File: src/rtl/cell_plot_scheduler.sv
// Owns the single vga_adapter write port: arbitrates two cell-paint requesters
// and a full-screen clear, expanding each grant into one pixel write per clock.
module cell_plot_scheduler #(
    parameter int unsigned SCREEN_WIDTH  = 160,
    parameter int unsigned SCREEN_HEIGHT = 120,
    parameter int unsigned CELL_WIDTH    = 5,
    parameter logic [2:0]  CLEAR_COLOUR  = 3'b111
) (
    input  logic                           iClk,
    input  logic                           iResetn,
    input  logic                           iValid0,
    input  logic [7:0]                     iCellX0,
    input  logic [7:0]                     iCellY0,
    input  logic [2:0]                     iColour0,
    input  logic                           iValid1,
    input  logic [7:0]                     iCellX1,
    input  logic [7:0]                     iCellY1,
    input  logic [2:0]                     iColour1,
    input  logic                           iClear,
    output logic                           oAck0,
    output logic                           oAck1,
    output logic                           oErr,
    output logic                           oBusy,
    output logic [$clog2(SCREEN_WIDTH):0]  oX_pixel,
    output logic [$clog2(SCREEN_HEIGHT):0] oY_pixel,
    output logic [2:0]                     oColour,
    output logic                           oPlot
);
    localparam int unsigned XW = $clog2(SCREEN_WIDTH) + 1;
    localparam int unsigned YW = $clog2(SCREEN_HEIGHT) + 1;

    typedef enum logic [1:0] {S_IDLE, S_CELL, S_CLEAR} state_t;

    state_t        state, state_next;
    logic          clear_pend, clear_pend_next;
    logic          last_grant, last_grant_next;
    logic [XW-1:0] cnt_x, cnt_x_next, base_x, base_x_next;
    logic [YW-1:0] cnt_y, cnt_y_next, base_y, base_y_next;
    logic [2:0]    colour_q, colour_next;
    logic          ack0_next, ack1_next, err_next, busy_next, plot_next;
    logic [XW-1:0] x_next;
    logic [YW-1:0] y_next;
    logic [2:0]    col_out_next;

    logic          pick1;
    logic [7:0]    sel_x, sel_y;
    logic [2:0]    sel_col;
    logic [15:0]   end_x, end_y;
    logic          out_of_range;

    // Requester selection: on a tie, favour the one not granted last.
    always_comb begin
        pick1        = iValid1 && (!iValid0 || !last_grant);
        sel_x        = pick1 ? iCellX1 : iCellX0;
        sel_y        = pick1 ? iCellY1 : iCellY0;
        sel_col      = pick1 ? iColour1 : iColour0;
        end_x        = 16'(sel_x) * 16'(CELL_WIDTH) + 16'(CELL_WIDTH);
        end_y        = 16'(sel_y) * 16'(CELL_WIDTH) + 16'(CELL_WIDTH);
        out_of_range = (end_x > 16'(SCREEN_WIDTH)) || (end_y > 16'(SCREEN_HEIGHT));
    end

    always_comb begin
        state_next      = state;
        clear_pend_next = clear_pend;
        last_grant_next = last_grant;
        cnt_x_next      = cnt_x;
        cnt_y_next      = cnt_y;
        base_x_next     = base_x;
        base_y_next     = base_y;
        colour_next     = colour_q;
        ack0_next       = 1'b0;
        ack1_next       = 1'b0;
        err_next        = 1'b0;
        plot_next       = 1'b0;
        x_next          = oX_pixel;
        y_next          = oY_pixel;
        col_out_next    = oColour;

        if (iClear && state != S_CLEAR)
            clear_pend_next = 1'b1;

        case (state)
            S_IDLE: begin
                if (clear_pend || iClear) begin
                    state_next      = S_CLEAR;
                    clear_pend_next = 1'b0;
                    cnt_x_next      = '0;
                    cnt_y_next      = '0;
                // No grant in the ack cycle: a rejected requester may still hold valid.
                end else if ((iValid0 || iValid1) && !(oAck0 || oAck1)) begin
                    last_grant_next = pick1;
                    ack0_next       = !pick1;
                    ack1_next       = pick1;
                    if (out_of_range) begin
                        err_next = 1'b1;
                    end else begin
                        state_next  = S_CELL;
                        base_x_next = XW'(end_x - 16'(CELL_WIDTH));
                        base_y_next = YW'(end_y - 16'(CELL_WIDTH));
                        colour_next = sel_col;
                        cnt_x_next  = '0;
                        cnt_y_next  = '0;
                    end
                end
            end
            S_CELL: begin
                plot_next    = 1'b1;
                x_next       = base_x + cnt_x;
                y_next       = base_y + cnt_y;
                col_out_next = colour_q;
                if (cnt_x == XW'(CELL_WIDTH - 1)) begin
                    cnt_x_next = '0;
                    if (cnt_y == YW'(CELL_WIDTH - 1))
                        state_next = S_IDLE;
                    else
                        cnt_y_next = cnt_y + YW'(1);
                end else begin
                    cnt_x_next = cnt_x + XW'(1);
                end
            end
            S_CLEAR: begin
                plot_next    = 1'b1;
                x_next       = cnt_x;
                y_next       = cnt_y;
                col_out_next = CLEAR_COLOUR;
                if (cnt_x == XW'(SCREEN_WIDTH - 1)) begin
                    cnt_x_next = '0;
                    if (cnt_y == YW'(SCREEN_HEIGHT - 1))
                        state_next = S_IDLE;
                    else
                        cnt_y_next = cnt_y + YW'(1);
                end else begin
                    cnt_x_next = cnt_x + XW'(1);
                end
            end
            default: state_next = S_IDLE;
        endcase

        // Busy also covers the cycle that presents the final pixel.
        busy_next = (state_next != S_IDLE) || plot_next;
    end

    always_ff @(posedge iClk or negedge iResetn) begin
        if (!iResetn) begin
            state      <= S_IDLE;
            clear_pend <= 1'b0;
            last_grant <= 1'b1;
            cnt_x      <= '0;
            cnt_y      <= '0;
            base_x     <= '0;
            base_y     <= '0;
            colour_q   <= '0;
            oAck0      <= 1'b0;
            oAck1      <= 1'b0;
            oErr       <= 1'b0;
            oBusy      <= 1'b0;
            oPlot      <= 1'b0;
            oX_pixel   <= '0;
            oY_pixel   <= '0;
            oColour    <= '0;
        end else begin
            state      <= state_next;
            clear_pend <= clear_pend_next;
            last_grant <= last_grant_next;
            cnt_x      <= cnt_x_next;
            cnt_y      <= cnt_y_next;
            base_x     <= base_x_next;
            base_y     <= base_y_next;
            colour_q   <= colour_next;
            oAck0      <= ack0_next;
            oAck1      <= ack1_next;
            oErr       <= err_next;
            oBusy      <= busy_next;
            oPlot      <= plot_next;
            oX_pixel   <= x_next;
            oY_pixel   <= y_next;
            oColour    <= col_out_next;
        end
    end
endmodule
File: config.mk
export PLATFORM = ihp-sg13g2
export DESIGN_NAME = cell_plot_scheduler
export DESIGN_NICKNAME = d
export VERILOG_FILES = /design/src/rtl/cell_plot_scheduler.sv
export SDC_FILE = /design/constraint.sdc
export NUM_CORES = 1
export LEC_CHECK = 0
export CORE_MARGIN = 20
export CORE_UTILIZATION = 55
export DETAILED_ROUTE_END_ITERATION = 8
export DONT_BUFFER_PORTS = 1
export HOLD_SLACK_MARGIN = 0.02
export PLACE_DENSITY = 0.74
export REMOVE_ABC_BUFFERS = 1
export SKIP_LAST_GASP = 1
export SLEW_MARGIN = 10
export SYNTH_ARGS = -nofsm -noshare
export SYNTH_HDL_FRONTEND = slang
export SYNTH_SLANG_ARGS = --single-unit
export TNS_END_PERCENT = 30
File: constraint.sdc
create_clock -name iClk -period 1.8 [get_ports iClk]
set_input_delay 0.09 -clock iClk [delete_from_list [all_inputs] [get_ports iClk]]
set_output_delay 0.09 -clock iClk [all_outputs]
set_load 0.005 [all_outputs]
==> results.json <==
{
  "combPwrFrac_pct": 19.0,
  "grt_overflow": 0,
  "path_clk_slew_ns": 0.03,
  "rr_worst_depth": 21,
  "timing.slew.headroom_pct": 88.77,
  "finalNetCount": 965,
  "drc_errors": 0,
  "hold_viol_final": 0,
  "finalNonFillerCells": 934,
  "syn_area_mm2": 0.01109,
  "multi_input_area_mm2": 0.006916,
  "ys_ff_latch": 66,
  "crit_end": "base_x[4]",
  "p_sw_mw": 1.173,
  "cts_buffer_depth": 2,
  "hp-class": "input port to register",
  "routedWlPerCell_um": 25.47,
  "initial_core_util_pct": 57.57,
  "viasPerCell": 6.667,
  "use_metal2_pct": 23.66,
  "placed_area_mm2": 0.01111,
  "io_pins": 68,
  "antenna_found_initial": 0,
  "cp.arrival_ns": 2.22,
  "fin_area_mm2": 0.01245,
  "diodes": 0,
  "worst_setup_path_end_kind": "register",
  "timing.rr.start": "last_grant",
  "die_w_um": 182.0,
  "cts-root-buf": "buf_8",
  "finalWeightedCongestion": 0.5189,
  "grt_max_degree": 67,
  "cellPowerDensity_mw_per_mm2": 413.4,
  "cp_max_fo": 6,
  "grt_util_metal3_pct": 14.44,
  "dr.pass1.iters": 5,
  "r2r_end": "base_x[4]",
  "syn2layout_area_growth_pct": 12.25,
  "coreArea_mm2": 0.01927,
  "setup_viol": 39,
  "ant_nets": 0,
  "grt_pass1_vias": 5818,
  "grt_use_total_pct": 9.295,
  "worstPathRequired_ns": 1.97,
  "path_cells": "nand2b_2, buf_8, nand4_1, buf_1, buf_1, buf_1, buf_1, buf_1, buf_1, buf_1, buf_1, buf_1, buf_1, buf_1, buf_1, buf_1, nand2_1, o21ai_1, mux2_1, xor2_1, mux2_1",
  "setup_slack_ns": -0.2499,
  "fin_skew_ns": 0.008984,
  "clock-sinks": 66,
  "tap_cells": 0,
  "dp_hpwl_mm": 17.46,
  "peakVddDrop_mv": 15.76,
  "outcome": "finished, violations left",
  "cts_buffers": 17,
  "portBuffers": 0,
  "failed_checks": "fanout limit, setup timing",
  "r2r_slack_ns": -0.25,
  "power.leakage_nw": 504.7,
  "slew_violations": 0,
  "seq_area_mm2": 0.003235,
  "fin_crit_sh_pct": 113.9,
  "worst_slew_pin_slew_ns": 0.2815,
  "cp_num_cells": 21,
  "p_clk_share_pct": 37.0,
  "preCtsSetupSlack_ns": -0.2960,
  "intPower_mw": 3.974,
  "drive_above_1_share_pct": 4.925,
  "gr-usage-metal4_pct": 0.1617,
  "path_buf_inv": 14,
  "gr-max-usage-layer": "Metal2",
  "cts_tree": "done",
  "wirelength_mm": 23.79,
  "htree_levels": 4,
  "grt_pass1_wl_mm": 37.07,
  "pwr-share-seq_pct": 44.0,
  "crit_slowest_cell": "dfrbpq_2",
  "clk_latency_ns": 0.30,
  "cpPeakStageDelay_ns": 0.20,
  "yosys_warnings": 1,
  "critPathLaunch": "last_grant",
  "dpl.cell_count": 861,
  "die-area_mm2": 0.03313,
  "syn_inst": 856,
  "rows": 36,
  "first_iter_violations": 567,
  "netSwitchingFraction_pct": 22.78,
  "fmax_mhz": 487.8,
  "cp_common_cell": "buf_1",
  "syn_avg_cell_area_um2": 12.96,
  "startpoint_type": "register",
  "synth_seq_area_share_pct": 29.15,
  "crit_family": "buffers and inverters",
  "fill_cells": 992,
  "fp.dieH_um": 182.0,
  "drv_cap": 0,
  "synth_cell_type_count": 35,
  "drv_fanout": 1,
  "path_class": "register to register",
  "rsz0062_at_grt": "true",
  "ys.flop_type": "dfrbpq_1",
  "vias": 6227,
  "min_period_ns": 2.050,
  "setup_tns_ns": -7.455
}
-- cell type report --
class                   instances  area share (%)
flip-flops and latches         66           25.98
clock inverters                14          0.6120
multi-input cells             662           55.54
repair buffers                135           10.10
inverters                      40           1.749
clock buffers                  17           6.018
-- cell families after synthesis --
kind of cell,after synthesis,synth area share [%]
multiplexers,45,7.737
AND/OR/NAND/NOR,330,25.96
XOR/XNOR,65,8.506
flip-flops,66,29.15
buffers and inverters,128,8.767
AO/OA/AOI/OAI,222,19.88
-- cells in the mapped netlist, types with 2 or more instances --
cell type	number	area, um^2
xnor2_1	37	537.1
a221oi_1	22	319.3
buf_4	6	87.09
mux4_1	2	76.20
a21oi_1	70	635.0
buf_8	2	47.17
a22oi_1	19	206.1
nor4_1	3	32.66
nand4_1	19	206.8
buf_2	22	199.6
or2_1	9	81.65
or3_1	4	50.80
nand2_1	75	544.3
and4_1	5	72.58
nor3_1	30	272.2
buf_1	58	420.9
nand2b_1	20	181.4
nor2_1	72	522.5
nor2b_1	32	290.3
inv_1	40	217.7
nand3b_1	8	101.6
o21ai_1	101	916.3
dfrbpq_1	66	3233
mux2_1	42	762.0
nand3_1	24	217.7
and3_1	8	101.6
xor2_1	28	406.4
a21o_1	9	114.3
and2_1	17	154.2
-- flip-flops by register name, indices dropped and copies added, names as in the netlist, 3 cells and up --
register / flops
base_y: 8
cnt_x: 9
oY_pixel: 8
oX_pixel: 9
cnt_y: 8
base_x: 9
oColour: 3
colour_q: 3
-- metal layers --
layer | vias up | wire length (um)
Metal4 | 7 | 1468
Metal1 | 3143 | -
Metal3 | 298 | 10490
Metal2 | 2779 | 11800
Metal5 | - | 30
-- worst min path at each step --
stage,start,to,slack [ns],cells after the start
floorplan,iResetn,base_x[0],0.19,0
global placement,iResetn,base_y[3],0.22,0
detailed placement,iResetn,base_y[3],0.22,0
CTS,iCellY1[0],base_y[0],0.02,2
global route,iValid1,oAck1,0.04,3
finish,iCellX0[1],base_x[1],0.03,3
-- worst reg2reg max path, stage delays in order (launching register included) --
cell	delay [ns]
dfrbpq_2	0.20
nand2b_2	0.12
buf_8	0.09
nand4_1	0.15
buf_1	0.11
buf_1	0.06
buf_1	0.07
buf_1	0.07
buf_1	0.07
buf_1	0.06
buf_1	0.07
buf_1	0.07
buf_1	0.07
buf_1	0.07
buf_1	0.07
buf_1	0.07
buf_1	0.06
nand2_1	0.05
o21ai_1	0.07
mux2_1	0.13
xor2_1	0.10
mux2_1	0.12
-- timing repair --
item	in CTS	in global routing
hold buffers	8	4
hold endpoints to repair	70	2
setup endpoints to repair	40	42
cloned	0	0
setup buffers	3	17
gates resized for setup	4	12
pin swaps	15	9
-- power by group through the flow --
| stage | clock, mW | sequential, mW | combinational (mW) |
|---|---|---|---|
| 6_report | 1.91 | 2.26 | 0.977 |
| 5_1_grt | 1.99 | 2.29 | 1.08 |
| 4_1_cts | 1.92 | 2.28 | 0.937 |
| 3_5_place_dp | 0 | 2.28 | 0.896 |
| 3_3_place_gp | 0 | 2.28 | 0.860 |
| 2_1_floorplan | 0 | 2.26 | 0.671 |
-- layout by cell type (no fill, tap or decap), drive strengths merged, types with 30 or more instances in the layout --
cell / instances
buf: 140
o21ai: 101
nand2: 76
nor2: 73
a21oi: 71
dfrbpq: 66
inv: 54
mux2: 43
xnor2: 37
nor2b: 33
nor3: 30
-- through the flow --
stage	utilization, %	hold WS [ns]	total power [mW]
finish	64.62	0.02678	5.148
global route	64.62	0.04319	5.350
CTS	62.82	0.02449	5.138
detailed placement	57.66	0.2221	3.180
global placement	57.66	0.2226	3.137
floorplan	-	0.1870	2.928
Note: power is estimated with default switching activity, not from simulation.
